**src/rtl/swg_loop_sequencer.sv**
```systemverilog
// Loop-nest step sequencer for the sliding-window generator.
// Staged register port, applied only on a frame boundary.
module swg_loop_sequencer #(
    parameter int LOOP_H_ITERATIONS    = 1,
    parameter int LOOP_W_ITERATIONS    = 1,
    parameter int LOOP_KH_ITERATIONS   = 0,
    parameter int LOOP_KW_ITERATIONS   = 2,
    parameter int LOOP_SIMD_ITERATIONS = 0,
    parameter int HEAD_INCR_SIMD       = 1,
    parameter int HEAD_INCR_KW         = 1,
    parameter int HEAD_INCR_KH         = 1,
    parameter int HEAD_INCR_W          = -1,
    parameter int HEAD_INCR_H          = -1,
    parameter int HEAD_INCR_LAST       = 0,
    parameter int TAIL_INCR_W          = 1,
    parameter int TAIL_INCR_H          = 1,
    parameter int TAIL_INCR_LAST       = 2,
    parameter int INCR_BITWIDTH        = 3,
    parameter int CNT_BITWIDTH         = 8
) (
    input  logic                     ap_clk,
    input  logic                     ap_rst,
    input  logic                     advance,
    output logic [INCR_BITWIDTH-1:0] addr_incr,
    output logic [INCR_BITWIDTH-1:0] tail_incr,
    output logic                     last,
    input  logic                     cfg_we,
    input  logic [3:0]               cfg_addr,
    input  logic [31:0]              cfg_data,
    input  logic                     cfg_commit,
    output logic                     cfg_pending
);

    localparam int CW = CNT_BITWIDTH;
    localparam int IW = INCR_BITWIDTH;

    localparam int L_H    = 0;
    localparam int L_W    = 1;
    localparam int L_KH   = 2;
    localparam int L_KW   = 3;
    localparam int L_SIMD = 4;

    localparam int I_SIMD = 0;
    localparam int I_KW   = 1;
    localparam int I_KH   = 2;
    localparam int I_W    = 3;
    localparam int I_H    = 4;
    localparam int I_LAST = 5;
    localparam int T_W    = 6;
    localparam int T_H    = 7;
    localparam int T_LAST = 8;

    typedef logic [4:0][CW-1:0] cnt_set_t;
    typedef logic [8:0][IW-1:0] inc_set_t;

    localparam cnt_set_t RST_CNT = {
        CW'(LOOP_SIMD_ITERATIONS),
        CW'(LOOP_KW_ITERATIONS),
        CW'(LOOP_KH_ITERATIONS),
        CW'(LOOP_W_ITERATIONS),
        CW'(LOOP_H_ITERATIONS)
    };

    localparam inc_set_t RST_INC = {
        IW'(TAIL_INCR_LAST),
        IW'(TAIL_INCR_H),
        IW'(TAIL_INCR_W),
        IW'(HEAD_INCR_LAST),
        IW'(HEAD_INCR_H),
        IW'(HEAD_INCR_W),
        IW'(HEAD_INCR_KH),
        IW'(HEAD_INCR_KW),
        IW'(HEAD_INCR_SIMD)
    };

    cnt_set_t stg_cnt;
    cnt_set_t stg_cnt_nxt;
    cnt_set_t act_cnt;
    cnt_set_t cnt;
    cnt_set_t step_cnt;
    inc_set_t stg_inc;
    inc_set_t stg_inc_nxt;
    inc_set_t act_inc;

    logic       frame_start;
    logic [4:0] cnt_nz;
    logic       carry;
    logic       apply;
    logic       cfg_data_unused;

    assign cfg_data_unused = ^cfg_data[31:CW];

    always_comb begin
        stg_cnt_nxt = stg_cnt;
        stg_inc_nxt = stg_inc;
        if (cfg_we) begin
            for (int i = 0; i < 5; i++) begin
                if (cfg_addr == 4'(i)) begin
                    stg_cnt_nxt[i] = cfg_data[CW-1:0];
                end
            end
            for (int i = 0; i < 9; i++) begin
                if (cfg_addr == 4'(i + 5)) begin
                    stg_inc_nxt[i] = cfg_data[IW-1:0];
                end
            end
        end
    end

    always_comb begin
        for (int i = 0; i < 5; i++) begin
            cnt_nz[i] = (cnt[i] != '0);
        end
    end

    assign last = ~|cnt_nz;

    always_comb begin
        addr_incr = act_inc[I_LAST];
        priority case (1'b1)
            cnt_nz[L_SIMD]: addr_incr = act_inc[I_SIMD];
            cnt_nz[L_KW]:   addr_incr = act_inc[I_KW];
            cnt_nz[L_KH]:   addr_incr = act_inc[I_KH];
            cnt_nz[L_W]:    addr_incr = act_inc[I_W];
            cnt_nz[L_H]:    addr_incr = act_inc[I_H];
            default:        addr_incr = act_inc[I_LAST];
        endcase
    end

    always_comb begin
        tail_incr = act_inc[T_LAST];
        priority case (1'b1)
            cnt_nz[L_W]: tail_incr = act_inc[T_W];
            cnt_nz[L_H]: tail_incr = act_inc[T_H];
            default:     tail_incr = act_inc[T_LAST];
        endcase
    end

    // Odometer: exhausted inner loops reload, first live one decrements.
    always_comb begin
        step_cnt = cnt;
        carry    = 1'b1;
        for (int i = 4; i >= 0; i--) begin
            if (carry) begin
                if (cnt_nz[i]) begin
                    step_cnt[i] = cnt[i] - CW'(1);
                    carry       = 1'b0;
                end else begin
                    step_cnt[i] = act_cnt[i];
                end
            end
        end
    end

    // A commit landing on the frame-final advance takes effect there.
    always_comb begin
        apply = 1'b0;
        if (advance && last && (cfg_pending || cfg_commit)) begin
            apply = 1'b1;
        end
        if (cfg_pending && frame_start && !advance) begin
            apply = 1'b1;
        end
    end

    always_ff @(posedge ap_clk) begin
        if (ap_rst) begin
            stg_cnt     <= RST_CNT;
            stg_inc     <= RST_INC;
            act_cnt     <= RST_CNT;
            act_inc     <= RST_INC;
            cnt         <= RST_CNT;
            frame_start <= 1'b1;
            cfg_pending <= 1'b0;
        end else begin
            stg_cnt <= stg_cnt_nxt;
            stg_inc <= stg_inc_nxt;
            if (apply) begin
                act_cnt     <= stg_cnt_nxt;
                act_inc     <= stg_inc_nxt;
                cnt         <= stg_cnt_nxt;
                cfg_pending <= 1'b0;
            end else begin
                if (advance) begin
                    cnt <= step_cnt;
                end
                if (cfg_commit) begin
                    cfg_pending <= 1'b1;
                end
            end
            if (advance) begin
                frame_start <= last;
            end
        end
    end

endmodule

```
**config.mk**
```make
export PLATFORM = ihp-sg13g2
export DESIGN_NAME = swg_loop_sequencer
export DESIGN_NICKNAME = d
export VERILOG_FILES = /design/src/rtl/swg_loop_sequencer.sv
export SDC_FILE = /design/constraint.sdc
export NUM_CORES = 1
export LEC_CHECK = 0
export BUFFER_PORTS_ARGS = -buffer_cell sg13g2_buf_1
export CORE_UTILIZATION = 60
export CTS_CLUSTER_SIZE = 7
export DETAILED_ROUTE_END_ITERATION = 10
export PLACE_DENSITY = 0.82
export SETUP_SLACK_MARGIN = 0.5
export SYNTH_ARGS = -nofsm -noshare
export SYNTH_HDL_FRONTEND = slang
export SYNTH_SLANG_ARGS = --single-unit
export TNS_END_PERCENT = 1
```
**constraint.sdc**
```tcl
create_clock -name ap_clk -period 2.1 [get_ports ap_clk]
set_input_delay 0.105 -clock ap_clk [delete_from_list [all_inputs] [get_ports ap_clk]]
set_output_delay 0.105 -clock ap_clk [all_outputs]
set_load 0.01 [all_outputs]
```
; ---- After elaboration in Yosys (flattened, before gate mapping)
; Cells that the tools add are included.
[word_totals]
input_bits = 41
out_inout_bits = 8
elab_cells = 120
reg_bits = 176
[op_classes]
addsub = 5
n_eq_ne = 14
reduce_logical = 23
n_mux = 43
[ops]
columns = op, count
row1 = two-way mux 40 bit, 3
row2 = two-way mux 8 bit, 14
row3 = two-way mux 3 bit, 16
row4 = nonzero test 8 bit, 5
row5 = subtractor 8 x 1 -> 8 bit (second input constant), 5
row6 = two-way mux 27 bit, 1
row7 = equality test 4 bit (second input constant), 6
row8 = equality test 4 x 3 -> 1 bit (second input constant), 4
row9 = two-way mux 1 bit, 9
row10 = equality test 4 x 2 -> 1 bit (second input constant), 2
row11 = AND reduction 2 bit, 4
row12 = nonzero test 2 bit, 4
row13 = OR reduction 5 bit, 1
row14 = equality test 4 x 1 -> 1 bit (second input constant), 1
row15 = logical AND 1 bit, 4
row16 = logical NOT 4 bit, 1
row17 = logical NOT 1 bit, 2
row18 = inequality test 2 x 1 -> 1 bit (second input constant), 1
row19 = OR reduction 2 bit, 1
row20 = logical OR 1 bit, 1

; ---- Longest topological paths before layout
; Gate-level depths: netlist of run 1.
[logic_depth]
ltp_word = 9
ltp_mapped = 11
depth_no_buf = 7

; ---- Worst setup path before layout of run 1
; Ideal clock, no wire load.
[synth_path]
path_type = register to register
startpoint = reg cnt[32] (netlist name)
endpoint = reg cnt[31] (netlist name)
arrival_time_ns = 1.286
path_slack_ns = 0.689
required_ns = 1.975
n_path_buf = 3
stages_incl_launch_ff = 11
period_less_slack_ns = 1.411
setup_time_ns = 0.125
cell_sequence = dfrbpq_1 -> buf_8 -> nor4_2 -> and2_1 -> buf_2 -> nand3_1 -> buf_1 -> nor3_1 -> and2_1 -> mux2_1 -> a21oi_1
[synth_between]
elab_chain_cells = 9
elab_cells_between_ends = 11
cone_classes = eq/ne: 1 / mux: 3 / reduce/logical: 7
[synth_rtl]
columns = element, line
row1 = from (decl), 79  ; cnt_set_t cnt;
row2 = from (signal assigned), 181  ; cnt <= stg_cnt_nxt;
row3 = from (signal assigned), 185  ; cnt <= step_cnt;
row4 = nonzero test 8 bit (*), 112  ; cnt_nz[i] = (cnt[i] != '0);
row5 = OR reduction 5 bit, 116  ; assign last = ~|cnt_nz;
row6 = logical NOT 1 bit, 116
row7 = logical AND 1 bit (2 in a row), 158  ; if (advance && last && (cfg_pending || cfg_commit)) begin
row8 = two-way mux 1 bit, 158
row9 = two-way mux 1 bit, 161  ; if (cfg_pending && frame_start && !advance) begin
row10 = inequality test 2 x 1 -> 1 bit (no source line) or nonzero test 2 bit (tied branches), n/a
row11 = AND reduction 2 bit (no source line), n/a
; Mark *: on every way between the ends. The rest lies on a longest branch, timed or not.
; A chain may end at the register's enable or synchronous reset.

; ---- Final worst setup path of run 1
[layout_path]
startpoint = reg cnt[6] (netlist name)
endpoint = out last
[layout_between]
elab_chain_cells = 3
[layout_rtl]
columns = element, line
row1 = nonzero test 8 bit, 112
row2 = OR reduction 5 bit, 116
row3 = logical NOT 1 bit, 116
row4 = to (decl), 26  ; output logic last,
; No other way between the ends.

==> results of run 1 <==
## worst min path at each step
stage,start,endpoint,slack (ns),cells after the start
final,advance,frame_start$_SDFFE_PP1P_,0.006,3
after global routing,advance,frame_start$_SDFFE_PP1P_,0.02,3
after CTS,advance,frame_start$_SDFFE_PP1P_,0.006,3
after detailed placement,act_cnt[12]$_SDFFE_PP0P_,act_cnt[12]$_SDFFE_PP0P_,0.28,2
after global placement,act_cnt[15]$_SDFFE_PP0P_,act_cnt[15]$_SDFFE_PP0P_,0.28,2
after floorplan,cfg_data[5],stg_cnt[29]$_SDFF_PP0_,0.23,2
## timing repair
action                                  4_1_cts  5_1_grt
gates resized for setup                      38        6
cloned                                        0        0
pin swaps                                    17        2
endpoints found under the setup margin      114      114
endpoints found under the hold margin         4        0
setup buffers                                35        6
hold buffers                                  2        0
## layout by cell type, fill, tap and decap left out, types with 10 or more instances in the layout
master    count
a21oi_1      78
a22oi_1      19
and2_1       42
buf_1       115
buf_16       16
buf_2        20
buf_8        37
dfrbpq_1    166
dfrbpq_2     10
inv_1        88
mux2_1       60
nand2_1      85
nand2b_1     19
nand3_1      27
nor2_1       67
nor2b_1      11
nor3_1       38
o21ai_1      93
tiehi       176
## state kept, by name, indices dropped and copies added, names as in the netlist
name	cells
cfg_pending	1
act_cnt	40
act_inc	27
cnt	40
stg_cnt	40
stg_inc	27
frame_start	1
## cell type report
| cell class | instances | area, µm² |
|---|---|---|
| Fill cell | 1094 | 6470 |
| Clock buffer | 49 | 1504 |
| Timing Repair Buffer | 145 | 1201 |
| Clock inverter | 16 | 87.09 |
| Tie cell | 176 | 1277 |
| Inverter | 72 | 391.9 |
| Sequential cell | 176 | 8640 |
| Multi-Input combinational cell | 605 | 6109 |
## power by group
| part | switching [mW] | internal, mW | total, mW |
|---|---|---|---|
| logic | 0.395 | 0.245 | 0.640 |
| clock network | 1.10 | 2.28 | 3.39 |
| registers | 0.0651 | 4.63 | 4.70 |
## tightest hold or removal path, delay by kind of cell
kind	cells	cell delay, ns
buffers and inverters	1	0.13
AND/OR/NAND/NOR	2	0.11
## through the flow
| stage | instance area [µm²] | std cells | util (%) | power, mW | worst slack, ns |
|---|---|---|---|---|---|
| final | 19210 | 1239 | 74.81 | 8.726 | 0.3228 |
| after global routing | 19210 | 1239 | 74.81 | 8.995 | 0.1828 |
| after CTS | 19130 | 1233 | 74.48 | 8.727 | 0.3886 |
| after detailed placement | 17130 | 1131 | 66.70 | 5.301 | 0.2451 |
| after global placement | 17130 | 1131 | 66.70 | 5.278 | 0.3002 |
| after floorplan | 17080 | 1102 | - | 5.168 | 0.6891 |
## metal layers
metal	global-route usage [%]	part of all wire, %	vias up	routed length [µm]
Metal4	0.1140	4.0	0	1131
Metal2	27.72	57	3122	16290
Metal5	0	0	-	0
Metal3	13.78	39	176	11120
Metal1	-	-	3682	-
## kinds of logic after synthesis
| family | share of synthesized area, % |
|---|---|
| buf+inv | 7.058 |
| flops | 54.54 |
| xor+xnor | 0.5509 |
| simple gates | 19.05 |
| mux | 6.886 |
| other cells | 0.04591 |
| compound gates | 11.87 |
==> flow_summary.json, run 1 <==
{
  "drc_errors": 0,
  "grt_overflow": 0,
  "dp_hpwl_mm": 19.64,
  "place.port_buffers": 24,
  "yosys.area.top_type_share_pct": 54.54,
  "htreeDepth": 5,
  "final_hold_viol_count": 0,
  "crit_path_end_kind": "output port",
  "p_per_area_nw_per_um2": 454.2,
  "drt-total-wl_mm": 28.54,
  "fmax_mhz": 562.7,
  "via_per_inst": 5.634,
  "setup.worst_path.start_class": "register",
  "maxCapViolCount": 0,
  "finalMaxSlewViolations": 0,
  "dr.pass1.iters": 5,
  "drv_fanout": 1,
  "syn_avg_cell_area_um2": 17.06,
  "grt_pass1_wl_mm": 45.50,
  "start_util_pct": 61.57,
  "ys.warnings.count": 1,
  "slowest_delay_ns": 0.21,
  "rows": 42,
  "violations": "fanout limit",
  "drive_above_1_share_pct": 8.959,
  "post_drt_wl_per_cell_um": 23.03,
  "path_delay_family": "buffers and inverters",
  "grt_max_degree": 17,
  "worst_r2r_startpoint": "cnt[8]$_SDFFE_PP1P_",
  "cp_num_buf_inv": 10,
  "clk_pin_slew_ns": 0.03,
  "nWellTaps": 0,
  "ys_types": 34,
  "synth_common_cells": "176 x dfrbpq_1, 93 x o21ai_1, 86 x nand2_1",
  "grt_pass1_vias": 6941,
  "path_cells": "nor4_2 > buf_1 > buf_1 > buf_1 > buf_1 > buf_1 > buf_1 > buf_1 > buf_1 > buf_1 > and4_1 > buf_2",
  "numClockSinks": 176,
  "cpMaxStageDelayCell": "and4_1",
  "vias": 6980,
  "ff2ff_setup_slack_ns": 0.34,
  "setup-tns-final_ns": 0,
  "clk_latency_ns": 0.38,
  "min_path_type": "primary input to register",
  "tritoncts": "done",
  "areaGrowthSynthToFinish_pct": 21.51,
  "drt_iter0_drc": 443,
  "synth_ff_type": "dfrbpq_1",
  "worstPathRequired_ns": 2.00,
  "critPathKind": "register to output port",
  "mappedNetlistArea_um2": 15810,
  "ant_nets": 0,
  "netlist_instances": 927,
  "place.gp.congestion": 0.4506,
  "cts-root-buf": "buf_8",
  "startpoint": "cnt[6]$_SDFFE_PP0P_",
  "setup_viol": 0,
  "ys_top_cells_by_area": "dfrbpq_1 55%, mux2_1 6.9%, o21ai_1 5.3%",
  "coreArea_um2": 25680,
  "finalCritPeriodShare_pct": 84.63,
  "clk_path_buf_depth": 3,
  "critical_path.endpoint": "last",
  "dieArea_um2": 38940,
  "finClkSkew_ns": 0.007051,
  "yosysMostFrequentCell": "dfrbpq_1",
  "cp_max_fo": 2,
  "status": "finished with violations",
  "cp.arrival_ns": 1.67,
  "timing.slew.headroom_pct": 87.02,
  "grt_usage_pct": 10.01,
  "synth_area_leader_cell": "dfrbpq_1",
  "ff2ff_path_depth": 10,
  "die_y_um": 197.3,
  "rsz0062_at_grt": "yes",
  "peakVddDrop_uv": 5048,
  "layout.nets": 1266,
  "timing.rr.end": "cnt[6]$_SDFFE_PP0P_",
  "crit_path_frequent_cell": "buf_1",
  "pin_count": 49,
  "holdWs_ns": 0.006295,
  "leakagePower_nw": 529.4,
  "worstMarginPinSlew_ns": 0.3254,
  "fin_crit_ns": 1.777,
  "synth_seq_cells": 176,
  "antenna_cells_inserted": 0,
  "antenna_found_initial": 0,
  "cp_num_cells": 12,
  "die_w_um": 197.3,
  "numCtsBuffers": 49,
  "ys_seq_area_share_pct": 54.54
}
Note: power is estimated with default switching activity, not from simulation.
==> run 2, diff against run 1 <==
CORE_UTILIZATION = 54   (was 60)
PLACE_DENSITY = 0.77   (was 0.82)
clock period = 1.6 ns   (was 2.1 ns; I/O delays follow)
==> run 2 against run 1 <==
Critical path depth unchanged. The run ends with fanout limit, setup timing unresolved. Worst setup slack got worse by 0.47 ns. Die area increased by 9.1%. Utilization decreased by 5.4 points. Worst hold slack improved by 0.038 ns.
==> flow_summary.json, run 2 (synthesis gave the netlist of run 1 again) <==
{
  "numCtsBuffers": 49,
  "ant_nets": 0,
  "final_common_cell": "tiehi",
  "pin_count": 49,
  "ff2ff_setup_slack_ns": 0.01,
  "path_cells": "nor4_2 > buf_1 > buf_1 > buf_2 > buf_2 > buf_2 > buf_2 > buf_2 > buf_1 > buf_2 > and4_1 > buf_2",
  "path_delay_family": "buffers and inverters",
  "setup-tns-final_ns": -0.4334,
  "ff2ff_path_depth": 11,
  "clk_pin_slew_ns": 0.03,
  "final_cell_mix": "176 x tiehi, 170 x dfrbpq_1, 98 x buf_1",
  "clk_path_buf_depth": 3,
  "dpl_worst_slack_ns": 0.001946,
  "fmax_mhz": 572.9,
  "finClkSkew_ns": 0.006955,
  "hold_end": "stg_cnt[29]$_SDFF_PP0_",
  "crit_path_end_kind": "output port",
  "top_regs": "act_cnt: 40 flops, cnt: 40 flops, stg_cnt: 40 flops",
  "layout.nets": 1280,
  "peakVddDrop_uv": 6874,
  "drt_iter0_drc": 324,
  "post_drt_wl_per_cell_um": 22.16,
  "violations": "fanout limit, setup timing",
  "antenna_cells_inserted": 0,
  "die_y_um": 206.1,
  "drive_above_1_share_pct": 11.49,
  "power_mw": 11.49,
  "dp.cells": 1165,
  "cp_num_buf_inv": 10,
  "setup.worst_path.start_class": "register",
  "drt-total-wl_mm": 27.76,
  "status": "finished with violations",
  "timing.slew.headroom_pct": 89.39,
  "place.gp.congestion": 0.4505,
  "min_path_type": "primary input to register",
  "final_core_util_pct": 69.37,
  "areaGrowthSynthToFinish_pct": 24.35,
  "finalMaxSlewViolations": 0,
  "cp.arrival_ns": 1.67,
  "placed_cell_area_um2": 17560,
  "p_per_area_nw_per_um2": 584.5,
  "setup_slack_ns": -0.1454,
  "drc_errors": 0,
  "grt_pass1_vias": 6962,
  "dieArea_um2": 42480,
  "start_util_pct": 55.79,
  "multi_input_area_um2": 6156,
  "timing.rr.end": "cnt[30]$_SDFFE_PP0P_",
  "holdPathStages": 3,
  "final_hold_viol_count": 0,
  "fin_crit_ns": 1.745,
  "layout.cells.non_filler": 1253,
  "worstMarginPinSlew_ns": 0.2661,
  "die_w_um": 206.1,
  "tritoncts": "done",
  "worst_r2r_startpoint": "cnt[10]$_SDFFE_PP0P_",
  "nWellTaps": 0,
  "coreArea_um2": 28340,
  "rows": 44,
  "clk_latency_ns": 0.37,
  "cpMaxStageDelayCell": "dfrbpq_2",
  "finalCritPeriodShare_pct": 109.1,
  "slowest_delay_ns": 0.19,
  "grt_usage_pct": 8.873,
  "grt_overflow": 0,
  "crit_path_frequent_cell": "buf_2",
  "nFillCells": 1292,
  "vias": 6872,
  "critPathKind": "register to output port",
  "cts-root-buf": "buf_8",
  "grt_pass1_wl_mm": 44.06,
  "antenna_found_initial": 0,
  "drv_fanout": 1,
  "dr.pass1.iters": 5,
  "fin_area_um2": 19660,
  "rsz0062_at_grt": "yes",
  "grt_max_degree": 17,
  "dp_hpwl_mm": 19.91,
  "min_from": "cfg_data[5]",
  "leakagePower_nw": 674.2,
  "numClockSinks": 176,
  "setup_viol": 4,
  "seqCellArea_um2": 8633,
  "htreeDepth": 5,
  "place.port_buffers": 24,
  "holdWs_ns": 0.04395,
  "worstPathRequired_ns": 1.52,
  "maxCapViolCount": 0,
  "cp_max_fo": 2,
  "via_per_inst": 5.484
}
run 2: what timing repair did:
item | CTS | global route
hold buffers | 3 | 0
setup endpoints to repair | 116 | 116
endpoints found under the hold margin | 4 | 0
setup buffers | 19 | 1
pin swaps | 25 | 11
resized for setup | 37 | 29
run 2: power by group:
group	switching [mW]	internal, mW	total, mW
clock	1.44	3.00	4.44
sequential	0.0605	6.08	6.14
combinational	0.534	0.378	0.912
total	2.04	9.45	11.5
run 2: cell type report:
class | count | share of cell area (%)
Timing Repair Buffer | 159 | 8.195
Clock buffer | 49 | 7.650
Multi-Input combinational cell | 605 | 31.31
Clock inverter | 16 | 0.4430
Tie cell | 176 | 6.497
Sequential cell | 176 | 43.91
Inverter | 72 | 1.993
run 2: worst max path at each step:
stage / startpoint / to / slack, ns / depth (start not counted)
final: cnt[2]$_SDFFE_PP0P_ / last / -0.15 / 12
after global routing: cnt[2]$_SDFFE_PP0P_ / addr_incr[1] / -0.22 / 10
after CTS: cnt[0]$_SDFFE_PP1P_ / last / -0.09 / 12
after detailed placement: cnt[9]$_SDFFE_PP0P_ / act_cnt[24]$_SDFFE_PP0P_ / 0.002 / 8
after global placement: cnt[9]$_SDFFE_PP0P_ / cnt[23]$_SDFFE_PP0P_ / 0.04 / 9
after floorplan: cnt[32]$_SDFFE_PP0P_ / cnt[15]$_SDFFE_PP0P_ / 0.22 / 9
run 2: metal layers:
layer	global-route usage, %	share of wire, %	wire (µm)	vias to the layer above
Metal5	0	0.022	6	-
Metal4	0.3348	5.0	1384	3
Metal3	13.08	40	11010	189
Metal2	23.18	55	15360	2961
Metal1	-	-	-	3719
run 2: worst register-to-register path, stage delays in order (launching register included):
cell and delay (ns):
dfrbpq_2 0.18, nor4_2 0.15, nand3_1 0.15, buf_1 0.10, buf_1 0.07, nor3_2 0.16, a21oi_2 0.11, buf_4 0.13
buf_8 0.09, buf_2 0.11, o21ai_1 0.15, a21oi_1 0.06
==> run 3, diff against run 2 <==
CORE_MARGIN = 17   (was default)
PLACE_DENSITY = 0.81   (was 0.77)
==> run 3 against run 2 <==
The run still ends with fanout limit, setup timing unresolved. Critical path depth decreased by 5. Global-route usage increased by 0.47 points. Total power increased by 0.37%. Via count increased by 3.9%. Final area increased by 1.1%. Combinational power increased by 4.5%. Sequential cell count unchanged. Non-clock buffer count increased by 9. Final cell count increased by 0.72%.
==> flow_summary.json, run 3 (synthesis gave the netlist of run 1 again) <==
{
  "cp_num_cells": 7,
  "startpoint": "cnt[11]$_SDFFE_PP0P_",
  "dr.pass1.iters": 5,
  "final_hold_viol_count": 0,
  "final_common_cell": "tiehi",
  "nWellTaps": 0,
  "path_cells": "nor4_2 > nand3_1 > buf_2 > nor3_2 > buf_1 > and4_1 > buf_2",
  "slowest_delay_ns": 0.19,
  "dp_hpwl_mm": 20.78,
  "numClockSinks": 176,
  "drv_fanout": 1,
  "grt_usage_pct": 9.342,
  "die_y_um": 205.1,
  "antenna_cells_inserted": 0,
  "coreArea_um2": 28340,
  "drc_errors": 0,
  "rsz0062_at_grt": "yes",
  "leakagePower_nw": 668.2,
  "areaGrowthSynthToFinish_pct": 25.66,
  "nFillCells": 1270,
  "worstMarginPinSlew_ns": 0.3032,
  "finClkSkew_ns": 0.006430,
  "min_path_type": "primary input to register",
  "peakVddDrop_uv": 11650,
  "via_per_inst": 5.658,
  "grt_overflow": 0,
  "path_delay_family": "simple AND/OR/NAND/NOR gates",
  "timing.slew.headroom_pct": 87.91,
  "die_w_um": 205.1,
  "dpl_worst_slack_ns": -0.03820,
  "grt_pass1_vias": 7158,
  "htreeDepth": 5,
  "drt-total-wl_mm": 29.17,
  "crit_path_frequent_cell": "buf_2",
  "setup.worst_path.start_class": "register",
  "top_regs": "act_cnt: 40 flops, cnt: 40 flops, stg_cnt: 40 flops",
  "holdWs_ns": 0.02890,
  "drive_above_1_share_pct": 13.07,
  "cts-root-buf": "buf_8",
  "ff2ff_setup_slack_ns": -0.02,
  "cp_num_buf_inv": 3,
  "wl_metal4_mm": 1.478,
  "multi_input_area_um2": 6223,
  "final_core_util_pct": 70.10,
  "grt_pass1_wl_mm": 46.10,
  "cpMaxStageDelayCell": "dfrbpq_2",
  "worst_r2r_startpoint": "cnt[11]$_SDFFE_PP0P_",
  "place.gp.congestion": 0.4470,
  "place.port_buffers": 24,
  "finalMaxSlewViolations": 0,
  "crit_path_end_kind": "output port",
  "tritoncts": "done",
  "cp_max_fo": 3,
  "timing.rr.end": "cnt[0]$_SDFFE_PP1P_",
  "p_per_area_nw_per_um2": 580.5,
  "setup_viol": 7,
  "setup_slack_ns": -0.05412,
  "layout.nets": 1289,
  "clk_pin_slew_ns": 0.03,
  "cp.arrival_ns": 1.57,
  "final_cell_mix": "176 x tiehi, 170 x dfrbpq_1, 99 x buf_1",
  "critPathKind": "register to output port",
  "pin_count": 49,
  "clk_path_buf_depth": 3,
  "ff2ff_path_depth": 12,
  "status": "finished with violations",
  "post_drt_wl_per_cell_um": 23.12,
  "critical_path.endpoint": "last",
  "dieArea_um2": 42070,
  "start_util_pct": 55.79,
  "vias": 7140,
  "fmax_mhz": 604.6,
  "seqCellArea_um2": 8633,
  "metal2_length_mm": 16.23,
  "ant_nets": 0,
  "worstPathRequired_ns": 1.52,
  "antenna_found_initial": 0,
  "drt_iter0_drc": 435,
  "rows": 44,
  "maxCapViolCount": 0,
  "fin_crit_ns": 1.654,
  "violations": "fanout limit, setup timing",
  "wl_metal3_mm": 11.46,
  "grt_max_degree": 17,
  "numCtsBuffers": 49,
  "clk_latency_ns": 0.37,
  "finalCritPeriodShare_pct": 103.4
}
-- run 3: cell types whose count changed in the layout (fill, tap and decap cells not counted), sizes merged --
cell,delta
buf,+9
-- run 3: worst min-delay path, cell delays in order --
cell	delay, ns
buf_1	0.14
nand2_1	0.06
a21oi_1	0.08
-- run 3: worst min path at each step --
stage	endpoint	slack, ns	startpoint	depth (start not counted)
after detailed placement	act_cnt[30]$_SDFFE_PP0P_	0.28	act_cnt[30]$_SDFFE_PP0P_	2
after CTS	stg_cnt[29]$_SDFF_PP0_	0.003	cfg_data[5]	3
after global placement	act_cnt[16]$_SDFFE_PP0P_	0.28	act_cnt[16]$_SDFFE_PP0P_	2
after global routing	stg_cnt[29]$_SDFF_PP0_	0.008	cfg_data[5]	3
after floorplan	stg_cnt[29]$_SDFF_PP0_	0.20	cfg_data[5]	2
final	stg_cnt[29]$_SDFF_PP0_	0.03	cfg_data[5]	3
-- run 3: repair_timing --
action,CTS,global route
gates resized for setup,35,61
hold buffers,3,0
gates cloned,0,0
setup buffers,10,7
pin swaps,26,47
hold endpoints to repair,6,0
setup endpoints to repair,116,116
-- run 3: power breakdown --
part,switching (mW),internal (mW),total (mW)
combinational,0.559,0.394,0.953
sequential,0.0618,6.08,6.14
clock,1.44,3.00,4.44
total,2.06,9.47,11.5
-- run 3: stage by stage --
stage	power, mW	cell area (µm²)	setup TNS (ns)	instances
5_1_grt	11.87	19870	-10.74	1262
2_1_floorplan	6.789	17160	0	1102
4_1_cts	11.49	19480	-0.3605	1255
3_3_place_gp	6.990	17620	-0.03831	1177
3_5_place_dp	7.020	17620	-0.1672	1177
6_report	11.53	19870	-0.1932	1262
-- run 3: cell type report --
type | instances | share of cell area (%)
clock inverters | 16 | 0.4384
inverters | 72 | 1.973
clock buffers | 49 | 7.571
flip-flops and latches | 176 | 43.45
tie cells | 176 | 6.429
repair buffers | 168 | 8.813
multi-input cells | 605 | 31.32
-- run 3: layer usage --
metal / global-route usage (%) / part of all wire, % / up-vias
Metal1: - / - / 3724
Metal2: 25.23 / 56 / 3160
Metal3: 13.25 / 39 / 254
Metal4: 0.2636 / 5.1 / 2
Metal5: 0 / 0.010 / -
